--- config.mk ---
export PLATFORM = ihp-sg13g2
export DESIGN_NAME = tdm_demux_4ch
export DESIGN_NICKNAME = d
export VERILOG_FILES = /design/src/rtl/tdm_demux_4ch.sv
export SDC_FILE = /design/constraint.sdc
export NUM_CORES = 1
export LEC_CHECK = 0
export ABC_AREA = 0
export BUFFER_PORTS_ARGS = -buffer_cell sg13g2_buf_2
export CAP_MARGIN = 25
export CORE_MARGIN = 24
export CORE_UTILIZATION = 50
export DETAILED_ROUTE_END_ITERATION = 10
export GPL_TIMING_DRIVEN = 0
export PLACE_DENSITY = 0.7
export SLEW_MARGIN = 20
export SYNTH_ARGS = -nofsm -noshare
export SYNTH_HDL_FRONTEND = slang
export SYNTH_SLANG_ARGS = --single-unit
--- constraint.sdc ---
create_clock -name clk -period 1.4 [get_ports clk]
set_input_delay 0.21 -clock clk [delete_from_list [all_inputs] [get_ports clk]]
set_output_delay 0.21 -clock clk [all_outputs]
set_load 0.02 [all_outputs]
--- src/rtl/tdm_demux_4ch.sv ---
// tdm_demux_4ch: four-channel TDM receive demultiplexer.
// Serial bits are steered round-robin into four per-channel shift registers,
// aligned by SYNC. A complete frame set is presented on Y with a valid/ready
// handshake.
// Optional feature macro: TDM_DEMUX_PARITY_EN (adds an even-parity bit per word).
module tdm_demux_4ch #(
  parameter int unsigned W = 4
) (
  input  logic           clk,
  input  logic           rst_n,
  input  logic           EN,
  input  logic           D,
  input  logic           SYNC,
  input  logic           READY,
  output logic [4*W-1:0] Y,
  output logic           VALID,
  output logic           LOCK,
  output logic           SYNC_ERR,
  output logic           OVF,
  output logic           PERR
);

`ifdef TDM_DEMUX_PARITY_EN
  localparam int unsigned WL = W + 1;
`else
  localparam int unsigned WL = W;
`endif

  typedef enum logic {HUNT, LOCKED} state_t;

  state_t          state, state_nxt;
  logic [1:0]      slot;
  logic [1:0]      eff_slot;
  logic [4:0]      bitcnt;
  logic [WL-1:0]   sr     [4];
  logic [WL-1:0]   sr_nxt [4];
  logic [4*W-1:0]  y_nxt;
  logic            start;
  logic            shift;
  logic            sync_err;
  logic            complete;
  logic            perr_nxt;

  // State register
  always_ff @(posedge clk) begin
    if (!rst_n) state <= HUNT;
    else        state <= state_nxt;
  end

  // Next-state logic: the first SYNC sample acquires lock; lock is kept until reset
  always_comb begin
    state_nxt = state;
    if (state == HUNT && EN && SYNC) state_nxt = LOCKED;
  end

  // FSM outputs
  always_comb begin
    LOCK = (state == LOCKED);
  end

  // Sample classification and next shift-register contents.
  // A restart (acquire or resync) is treated as slot 0, bit 0; stale bits of the
  // other channels are shifted out before the next completion, so no clear is needed.
  always_comb begin
    start    = EN && SYNC && (state == HUNT || slot != 2'd0);
    sync_err = EN && SYNC && (state == LOCKED) && (slot != 2'd0);
    shift    = EN && (state == LOCKED || SYNC);
    eff_slot = start ? 2'd0 : slot;
    complete = EN && (state == LOCKED) && !start && (slot == 2'd3)
               && (bitcnt == 5'(WL - 1));
    y_nxt    = '0;
    perr_nxt = 1'b0;
    for (int unsigned i = 0; i < 4; i++) begin
      sr_nxt[i] = sr[i];
      if (shift && eff_slot == 2'(i)) sr_nxt[i] = {D, sr[i][WL-1:1]};
      y_nxt[i*W +: W] = sr_nxt[i][W-1:0];
`ifdef TDM_DEMUX_PARITY_EN
      if (^sr_nxt[i]) perr_nxt = 1'b1;
`endif
    end
  end

  // Slot/bit counters and channel shift registers
  always_ff @(posedge clk) begin
    if (!rst_n) begin
      slot   <= '0;
      bitcnt <= '0;
      for (int unsigned i = 0; i < 4; i++) sr[i] <= '0;
    end else if (shift) begin
      for (int unsigned i = 0; i < 4; i++) sr[i] <= sr_nxt[i];
      slot <= eff_slot + 2'd1;
      if (start)                 bitcnt <= '0;
      else if (complete)         bitcnt <= '0;
      else if (slot == 2'd3)     bitcnt <= bitcnt + 5'd1;
    end
  end

  // Output word register, valid/ready handshake and error pulses
  always_ff @(posedge clk) begin
    if (!rst_n) begin
      Y        <= '0;
      VALID    <= 1'b0;
      SYNC_ERR <= 1'b0;
      OVF      <= 1'b0;
    end else begin
      SYNC_ERR <= sync_err;
      OVF      <= 1'b0;
      if (complete && (!VALID || READY)) begin
        Y     <= y_nxt;
        VALID <= 1'b1;
      end else if (complete) begin
        OVF <= 1'b1;
      end else if (READY) begin
        VALID <= 1'b0;
      end
    end
  end

`ifdef TDM_DEMUX_PARITY_EN
  // Parity error pulse accompanies delivery of a word with a bad channel
  always_ff @(posedge clk) begin
    if (!rst_n) PERR <= 1'b0;
    else        PERR <= complete && (!VALID || READY) && perr_nxt;
  end
`else
  assign PERR = 1'b0;
`endif

endmodule

==> results of run 1 <==
-- metal layers --
metal,wire length (µm),up-vias
Metal5,0,-
Metal4,102,0
Metal3,2700,14
Metal2,3010,582
Metal1,-,805
-- registers in the layout, indices dropped and copies added, names as in the netlist --
| name | count |
|---|---|
| bitcnt | 5 |
| OVF | 1 |
| VALID | 1 |
| Y | 16 |
| sr | 16 |
| SYNC_ERR | 1 |
| LOCK | 1 |
| slot | 2 |
-- layout make-up --
cell class              instances  area [µm²]
repair buffers                 36         328
clock inverters                 5        27.2
multi-input cells             130        1360
tie cells                      44         319
clock buffers                   9         131
flip-flops and latches         43        2110
plain buffers                   9         125
inverters                       5        27.2
fillers                       353        2320
-- worst max-delay path, stage by stage, from the launching register on --
cell and delay, ps:
dfrbpq_2 210, nand3b_1 90, buf_4 100, or4_2 280, nor2b_2 110, buf_8 100
buf_4 110, o21ai_1 80, a21oi_2 70
-- cell families (layout without fill, tap and decap cells) --
kind of cell | after synthesis | count (layout) | synth area share [%]
other | 2 | 44 | 0.400
flip-flops | 43 | 43 | 58.1
AND/OR/NAND/NOR | 76 | 76 | 19.0
AO/OA/AOI/OAI | 40 | 40 | 11.0
XOR/XNOR | 2 | 2 | 0.801
buffers and inverters | 14 | 64 | 4.20
multiplexers | 12 | 12 | 6.46
-- stage by stage --
stage | total power [mW] | cell area [µm²] | util [%] | TNS, ps
6_report | 2.27 | 4420 | 65.6 | 0
2_1_floorplan | 1.74 | 3930 | - | 0
3_3_place_gp | 1.76 | 4160 | 61.6 | 0
5_1_grt | 2.35 | 4420 | 65.6 | 0
3_5_place_dp | 1.77 | 4210 | 62.5 | -1320
4_1_cts | 2.29 | 4380 | 64.9 | 0
-- what timing repair did --
action                     in CTS  in global routing
gates resized for setup         3                  5
setup endpoints to repair      14                 14
setup buffers                   0                  3
pin swaps                       0                  0
-- report_power, final --
group | internal [mW] | switching (mW) | total, mW
combinational | 0.0268 | 0.0513 | 0.0781
sequential | 1.67 | 0.00523 | 1.67
clock | 0.247 | 0.278 | 0.525
total | 1.94 | 0.334 | 2.27
-- synthesized netlist by cell type, types with 2 or more instances --
master | n | share of area (%)
nand2_1 | 5 | 1.0
nand2b_1 | 3 | 0.75
a21oi_2 | 4 | 1.6
and2_1 | 12 | 3.0
buf_1 | 3 | 0.60
nor2b_1 | 6 | 1.5
nor2_1 | 24 | 4.8
inv_1 | 5 | 0.75
buf_2 | 2 | 0.50
a21oi_1 | 10 | 2.5
mux2_1 | 3 | 1.5
nor3_1 | 6 | 1.5
nor2_2 | 11 | 3.3
nand3_1 | 2 | 0.50
mux2_2 | 9 | 5.0
a21o_1 | 2 | 0.70
o21ai_1 | 22 | 5.5
buf_8 | 3 | 2.0
dfrbpq_1 | 43 | 58
-- worst paths after layout --
check,start,endpoint,slack (ps),cells after the start
max reg2reg,LOCK,Y[6],130,8
min reg2reg,bitcnt[1],bitcnt[1],300,2
min,rst_n,SYNC_ERR,190,3
max,LOCK,Y[6],130,8
==> out/results.tsv, run 1 <==
stage	metric	value	unit
floorplanning	die_w	133	µm
setup_path	cp.arrival	1380	ps
timing	grt_setup_unrepaired	false	
yosys	syn_avg_cell_area	19.2	µm²
layout	syn_to_final_growth	22.0	%
floorplanning	num_tap_cells	0	
layout	antenna_cells	0	
timing	finalHoldViolCount	0	
global_route	antenna_found_initial	0	
placement	port_buffers	25	
clock_tree	cts_sinks	43	
yosys	syn-cell-area	3630	µm²
layout	fin_nets	284	
clock_tree	cts_max_path_buffers	2	
clock_tree	cts_buffers	9	
route	antenna_left	0	
setup_path	critPathMaxFanout	8	
floorplanning	dieHeight	133	µm
timing	period_share	91.0	%
route	vias_per_cell	4.99	
setup_path	criticalPathCategory	reg -> reg	
placement	dpl.hpwl	4.60	mm
route	post_drt_wl_per_cell	20.7	µm
setup_path	endpoint_kind	flop	
floorplanning	die_area	17700	µm²
yosys	yosysWarnings	1	
timing	fmax	785	MHz
outcome	status	finished clean	
timing	max_slew_margin	85.2	%
route	first_pass_iters	4	
global_route	grt_overflow	0	
floorplanning	ioPinCount	27	
clock_tree	clock_latency	230	ps
yosys	seq_area_frac_synth	58.1	%
layout	final_common_cell	tiehi	
layout	layout_common_cells	tiehi (43), dfrbpq_1 (42), buf_2 (27)	
job	cap_violations	0	
pwr	max-vdd-ir-drop	0.00324	V
pwr	power.density	514	nW/µm²
setup_path	start_kind	flop	
route	finalWirelength	5.81	mm
floorplanning	row_count	21	
yosys	synth_ff_type	dfrbpq_1	
global_route	grt_max_degree	9	
clock_tree	cts_tree	built	
placement	gp_congestion	0.501	
placement	dp_slack	-108	ps
layout	final_cell_count_no_fill	281	
timing	worst_pin_slew	372	ps
clock_tree	ctsHoldBuffers	0	
setup_path	crit_required	1500	ps
global_route	grt_pass1_vias	1492	
timing	finClkSkew	4.34	ps
global_route	metal4_usage	0	%
route	drc	0	
global_route	grt_pass1_wl	9.32	mm
clock_tree	htreeDepth	3	
timing	slew_violations	0	
layout	drive_gt1_share	26.0	%
clock_tree	root_buffer	buf_4	
yosys	ys_seq_elements	43	
global_route	gr-usage-metal3	8.23	%
route	drt-initial-drc-count	80	
global_route	metal2_usage	11.7	%
timing	fin_crit	1270	ps
route	vias	1401	
timing	holdWs	194	ps
timing	final.setup.worst_slack	126	ps
hold_path	hold_class	in -> reg	
yosys	syn_inst	189	
floorplanning	core_area	6740	µm²
floorplanning	initial_core_util	53.8	%
timing	finalSetupViolCount	0	
pwr	p_leak	164	nW
yosys	synth_cell_types	33	
global_route	busiest_layer	Metal2	
timing	drv_fanout	0	
global_route	grt.total_usage	4.90	%
placement	dp.cells	264	
clock_tree	path_clk_slew	40	ps
(Power assumes the default switching activity.)
==> run 2: changes to the inputs <==
--- a/config.mk
+++ b/config.mk
@@ -6,13 +6,13 @@
 export NUM_CORES = 1
 export LEC_CHECK = 0
 export ABC_AREA = 0
-export BUFFER_PORTS_ARGS = -buffer_cell sg13g2_buf_2
 export CAP_MARGIN = 25
 export CORE_MARGIN = 24
 export CORE_UTILIZATION = 50
 export DETAILED_ROUTE_END_ITERATION = 10
+export DONT_BUFFER_PORTS = 1
 export GPL_TIMING_DRIVEN = 0
-export PLACE_DENSITY = 0.7
+export PLACE_DENSITY = 0.65
 export SLEW_MARGIN = 20
 export SYNTH_ARGS = -nofsm -noshare
 export SYNTH_HDL_FRONTEND = slang
==> run 2 against run 1 <==
Compared with the run above:
- die area unchanged
- largest power group unchanged
- first-iteration DRC count decreased by 16%
- highest routed layer unchanged
- flip-flop and latch count unchanged
==> out/results.tsv, run 2 (synthesis gave the netlist of run 1 again) <==
stage	metric	value	unit	change
outcome	status	finished clean		
route	finalWirelength	5.88	mm	+1.2%
timing	setup_tns	0	ps	unchanged
hold_path	hold_class	in -> reg		
timing	holdWs	89.8	ps	-105 ps
timing	worst_pin_slew	349	ps	-23.2 ps
global_route	antenna_found_initial	0		unchanged
route	antenna_left	0		unchanged
clock_tree	cts_max_path_buffers	2		unchanged
global_route	grt_pass1_wl	9.61	mm	+3.2%
layout	final_cell_count_no_fill	253		-10%
setup_path	critPathMaxFanout	8		unchanged
floorplanning	initial_core_util	53.8	%	unchanged
timing	grt_setup_unrepaired	false		
layout	final_common_cell	tiehi		
timing	finalSetupViolCount	0		unchanged
timing	finalHoldViolCount	0		unchanged
setup_path	criticalPathCategory	reg -> reg		
timing	drv_fanout	0		unchanged
clock_tree	htreeDepth	3		unchanged
placement	dpl.hpwl	4.71	mm	+2.5%
floorplanning	die_w	133	µm	unchanged
floorplanning	num_tap_cells	0		unchanged
clock_tree	cts_buffers	9		unchanged
clock_tree	root_buffer	buf_4		
placement	dp.cells	239		-9.5%
setup_path	start_kind	flop		
global_route	grt_max_degree	9		unchanged
floorplanning	die_area	17700	µm²	unchanged
setup_path	endpoint_kind	flop		
setup_path	crit_path_frequent_cell	buf_4		
setup_path	path_cells	nand3b_1 -> buf_4 -> or4_2 -> nor2b_2 -> buf_8 -> buf_4 -> o21ai_1 -> a21oi_2		
timing	slew_violations	0		unchanged
job	cap_violations	0		unchanged
pwr	p_leak	180	nW	+9.6%
clock_tree	path_clk_slew	50	ps	about the same
layout	antenna_cells	0		unchanged
timing	finClkSkew	6.24	ps	+1.91 ps
global_route	grt_pass1_vias	1455		-2.5%
route	drc	0		unchanged
clock_tree	clock_latency	230	ps	about the same
timing	max_slew_margin	86.1	%	+0.93 points
clock_tree	ctsHoldBuffers	0		unchanged
route	vias_per_cell	5.34		+7.2%
global_route	grt.total_usage	5.00	%	+0.097 points
floorplanning	ioPinCount	27		unchanged
route	post_drt_wl_per_cell	23.2	µm	+12%
timing	period_share	92.1	%	+1.1 points
clock_tree	cts_tree	built		
floorplanning	dieHeight	133	µm	unchanged
clock_tree	cts_setup_buffers	0		unchanged
timing	fin_crit	1290	ps	+15.6 ps
route	first_pass_iters	4		unchanged
layout	fin_nets	256		-9.9%
layout	stdcell_area	4170	µm²	-5.6%
layout	largestRegisters	Y x16, sr x16, bitcnt x5		
layout	syn_to_final_growth	15.1	%	
route	vias	1352		-3.5%
timing	fmax	776	MHz	-1.2%
placement	port_buffers	0		-100%
floorplanning	core_area	6740	µm²	unchanged
pwr	power.density	540	nW/µm²	+5.1%
layout	drive_gt1_share	19.0	%	-7.0 points
clock_tree	cts_sinks	43		unchanged
setup_path	crit_required	1500	ps	about the same
global_route	grt_overflow	0		unchanged
placement	gp_congestion	0.504		+0.74%
layout	layout_common_cells	tiehi (43), dfrbpq_1 (42), nor2_1 (24)		
setup_path	cpPeakStageDelay	250	ps	-30 ps
layout	finish.utilization	61.9	%	-3.7 points
placement	post_dp_cell_area	3990	µm²	-5.4%
setup_path	cp.arrival	1390	ps	about the same
pwr	max-vdd-ir-drop	0.00246	V	-24%
setup_path	critPathSlowestCell	dfrbpq_2		
floorplanning	row_count	21		unchanged
route	drt-initial-drc-count	67		-16%
run 2: changes by cell type in the layout (fill, tap and decap cells not counted), sizes merged:
cell  before  now
buf       54   26
run 2: layer usage:
layer / track usage (%) / wire (µm) / vias up
Metal5: 0 / 0 / -
Metal1: - / - / 749
Metal4: 0 / 127 / 0
Metal2: 12.9 / 3230 / 578
Metal3: 7.67 / 2520 / 25
run 2: layout make-up:
cell class	instances	area, µm²
clock buffers	9	131
flip-flops and latches	43	2110
clock inverters	5	27.2
inverters	5	27.2
repair buffers	8	79.8
plain buffers	9	125
fillers	344	2570
tie cells	44	319
multi-input cells	130	1360
run 2: worst max-delay path: cells and delay by family, from the launching register on:
| family | cells | cell delay [ps] |
|---|---|---|
| AO/OA/AOI/OAI | 2 | 150 |
| buffers and inverters | 3 | 320 |
| flip-flops | 1 | 250 |
| AND/OR/NAND/NOR | 3 | 450 |
run 2: path summary, 6_finish.rpt:
path,slack [ps],start,to,depth (start not counted)
max,110,LOCK,Y[6],8
min,90,rst_n,SYNC_ERR,2
max reg2reg,110,LOCK,Y[6],8
min reg2reg,330,bitcnt[1],bitcnt[1],2
run 2: power breakdown:
part           internal [mW]  total [mW]  switching (mW)
Sequential              1.67        1.67         0.00722
Clock                  0.247       0.519           0.272
Combinational         0.0206      0.0621          0.0414
Total                   1.93        2.25           0.321
run 2: repair_timing:
item / 4_1_cts / 5_1_grt
pin swaps: 0 / 2
gates resized for setup: 4 / 4
hold endpoints to repair: 0 / 0
endpoints found under the setup margin: 14 / 14
run 2: stage by stage:
stage                     power [mW]  worst slack [ps]
after global placement          1.75              86.7
after global routing            2.33              22.8
final                           2.25               111
after detailed placement        1.75              -136
after floorplan                 1.74               216
after CTS                       2.27              8.10
==> run 3: changes to the inputs <==
--- a/config.mk
+++ b/config.mk
@@ -7,12 +7,14 @@
 export LEC_CHECK = 0
 export ABC_AREA = 0
 export CAP_MARGIN = 25
+export CELL_PAD_IN_SITES_DETAIL_PLACEMENT = 0
+export CELL_PAD_IN_SITES_GLOBAL_PLACEMENT = 2
 export CORE_MARGIN = 24
-export CORE_UTILIZATION = 50
+export CORE_UTILIZATION = 42
 export DETAILED_ROUTE_END_ITERATION = 10
 export DONT_BUFFER_PORTS = 1
 export GPL_TIMING_DRIVEN = 0
-export PLACE_DENSITY = 0.65
+export PLACE_DENSITY = 0.77
 export SLEW_MARGIN = 20
 export SYNTH_ARGS = -nofsm -noshare
 export SYNTH_HDL_FRONTEND = slang
==> run 3 against run 2 <==
Compared with the run above:
- cell count up 1.2%
- critical endpoint is now Y[7]
- largest cell class unchanged
- highest routed layer unchanged
- non-clock buffer count up 3
- first-iteration DRC count up 39%
- combinational power up 1%
- critical path type unchanged
- global-route usage down 0.48 points
- hold slack better by 1.0 ps
==> out/results.tsv, run 3 (synthesis gave the netlist of run 1 again) <==
stage	metric	value	unit	change
setup_path	critPathMaxFanout	8		unchanged
layout	antenna_cells	0		unchanged
layout	final_common_cell	tiehi		
timing	grt_setup_unrepaired	false		
floorplanning	dieHeight	141	µm	+5.8%
timing	slew_violations	0		unchanged
placement	gp_congestion	0.511		+1.2%
setup_path	path_depth	7		-1
timing	max_slew_margin	87.3	%	+1.2 points
floorplanning	initial_core_util	45.0	%	-8.7 points
clock_tree	cts_sinks	43		unchanged
setup_path	path_cells	nand2_2 -> or4_2 -> nor2b_2 -> buf_8 -> buf_4 -> o21ai_1 -> a21oi_2		
timing	finClkSkew	2.69	ps	-3.55 ps
global_route	grt_overflow	0		unchanged
setup_path	cp.arrival	1390	ps	about the same
floorplanning	ioPinCount	27		unchanged
job	cap_violations	0		unchanged
route	vias	1335		-1.3%
route	vias_per_cell	5.21		-2.4%
floorplanning	core_area	8050	µm²	+19%
global_route	grt_pass1_vias	1427		-1.9%
setup_path	crit_start	slot[0]		
setup_path	path_delay_family	simple AND/OR/NAND/NOR gates		
setup_path	cp_num_buf_inv	2		-1
timing	fin_crit	1270	ps	-19.3 ps
timing	finalSetupViolCount	0		unchanged
timing	fmax	787	MHz	+1.5%
setup_path	criticalPathCategory	reg -> reg		
clock_tree	cts_buffers	9		unchanged
floorplanning	die_w	141	µm	+5.8%
route	drt-initial-drc-count	93		+39%
pwr	sw_frac_of_total	14.7	%	+0.47 points
setup_path	critPathSlowestCell	or4_2		
clock_tree	path_clk_slew	50	ps	about the same
floorplanning	die_area	19900	µm²	+12%
pwr	pwr-share-seq	73.8	%	-0.4 points
placement	dp_slack	-156	ps	-20.4 ps
setup_path	worstReg2RegEnd	Y[7]		
setup_path	cpPeakStageDelay	300	ps	+50 ps
pwr	p_int	1.93	mW	about the same
setup_path	endpoint_kind	flop		
timing	final.setup.worst_slack	130	ps	+19.3 ps
hold_path	hold_class	in -> reg		
layout	drive_gt1_share	19.1	%	+0.17 points
pwr	clkPwrFrac	23.4	%	+0.4 points
pwr	p_leak	255	nW	+42%
timing	worst_pin_slew	319	ps	-30.0 ps
clock_tree	ctsHoldBuffers	0		unchanged
route	post_drt_wl_per_cell	24.1	µm	+3.8%
pwr	max-vdd-ir-drop	0.00316	V	+28%
timing	setup_tns	0	ps	unchanged
clock_tree	cts_tree	built		
layout	layout_common_cells	tiehi (43), dfrbpq_1 (42), nor2_1 (24)		
timing	finalHoldViolCount	0		unchanged
timing	drv_fanout	0		unchanged
setup_path	cp-endpoint	Y[7]		
setup_path	start_kind	flop		
clock_tree	clock_latency	230	ps	about the same
global_route	grt_max_degree	9		unchanged
setup_path	reg2regPathDepth	7		-1
route	antenna_left	0		unchanged
placement	dpl.hpwl	4.86	mm	+3.1%
clock_tree	htreeDepth	3		unchanged
route	finalWirelength	6.17	mm	+5.0%
global_route	grt_pass1_wl	9.45	mm	-1.7%
pwr	power_switching	333	µW	+3.9%
setup_path	r2r_start	slot[0]		
timing	period_share	90.7	%	-1.4 points
global_route	antenna_found_initial	0		unchanged
placement	port_buffers	0		unchanged
global_route	grt.total_usage	4.52	%	-0.48 points
clock_tree	root_buffer	buf_4		
floorplanning	num_tap_cells	0		unchanged
pwr	p_comb_share	2.8	%	about the same
setup_path	reg2reg_setup_slack	130	ps	+20 ps
layout	largestRegisters	Y x16, sr x16, bitcnt x5		
layout	syn_to_final_growth	16.2	%	
route	first_pass_iters	4		unchanged
pwr	power.density	538	nW/µm²	-0.34%
clock_tree	cts_max_path_buffers	2		unchanged
setup_path	crit_required	1520	ps	+20 ps
route	drc	0		unchanged
floorplanning	row_count	23		+9.5%
layout	fin_nets	259		+1.2%
outcome	status	finished clean		
[run 3: cell type report]
type | count | area [µm²]
Tie cell | 44 | 319
Clock inverter | 5 | 27.2
Sequential cell | 43 | 2110
Fill cell | 476 | 3840
Inverter | 5 | 27.2
Buffer | 9 | 125
Multi-Input combinational cell | 130 | 1360
Timing Repair Buffer | 11 | 111
Clock buffer | 9 | 131
[run 3: timing repair]
item,in CTS,in global routing
pin swaps,0,2
setup buffers,0,3
setup endpoints to repair,15,15
resized for setup,5,5
[run 3: per-layer routing]
metal | up-vias | wire (µm) | track usage [%]
Metal1 | 755 | - | -
Metal2 | 576 | 3250 | 11.0
Metal3 | 4 | 2890 | 7.50
Metal4 | 0 | 24 | 0
Metal5 | - | 0 | 0
[run 3: worst min path at each step]
stage | from | end | slack (ps) | cells after the start
2_1_floorplan | bitcnt[1] | bitcnt[1] | 270 | 2
5_1_grt | rst_n | SYNC_ERR | 80 | 2
6_report | rst_n | SYNC_ERR | 90 | 2
3_5_place_dp | bitcnt[1] | bitcnt[1] | 290 | 2
3_3_place_gp | bitcnt[1] | bitcnt[1] | 290 | 2
4_1_cts | rst_n | SYNC_ERR | 90 | 2
[run 3: through the flow]
stage	power [mW]	cells	cell area, µm²	hold WS, ps	utilization, %
after floorplan	1.74	231	3930	275	-
after global placement	1.75	231	3930	291	48.8
after detailed placement	1.76	239	3990	291	49.5
after CTS	2.29	253	4160	86.2	51.6
after global routing	2.35	256	4210	78.4	52.3
final	2.27	256	4210	90.8	52.3
[run 3: power groups by stage]
stage	sequential, mW	clock [mW]	combinational [mW]
floorplan	1.69	0	0.0487
global placement	1.69	0	0.0578
detailed placement	1.69	0	0.0610
CTS	1.67	0.555	0.0612
global route	1.67	0.610	0.0712
finish	1.67	0.531	0.0629
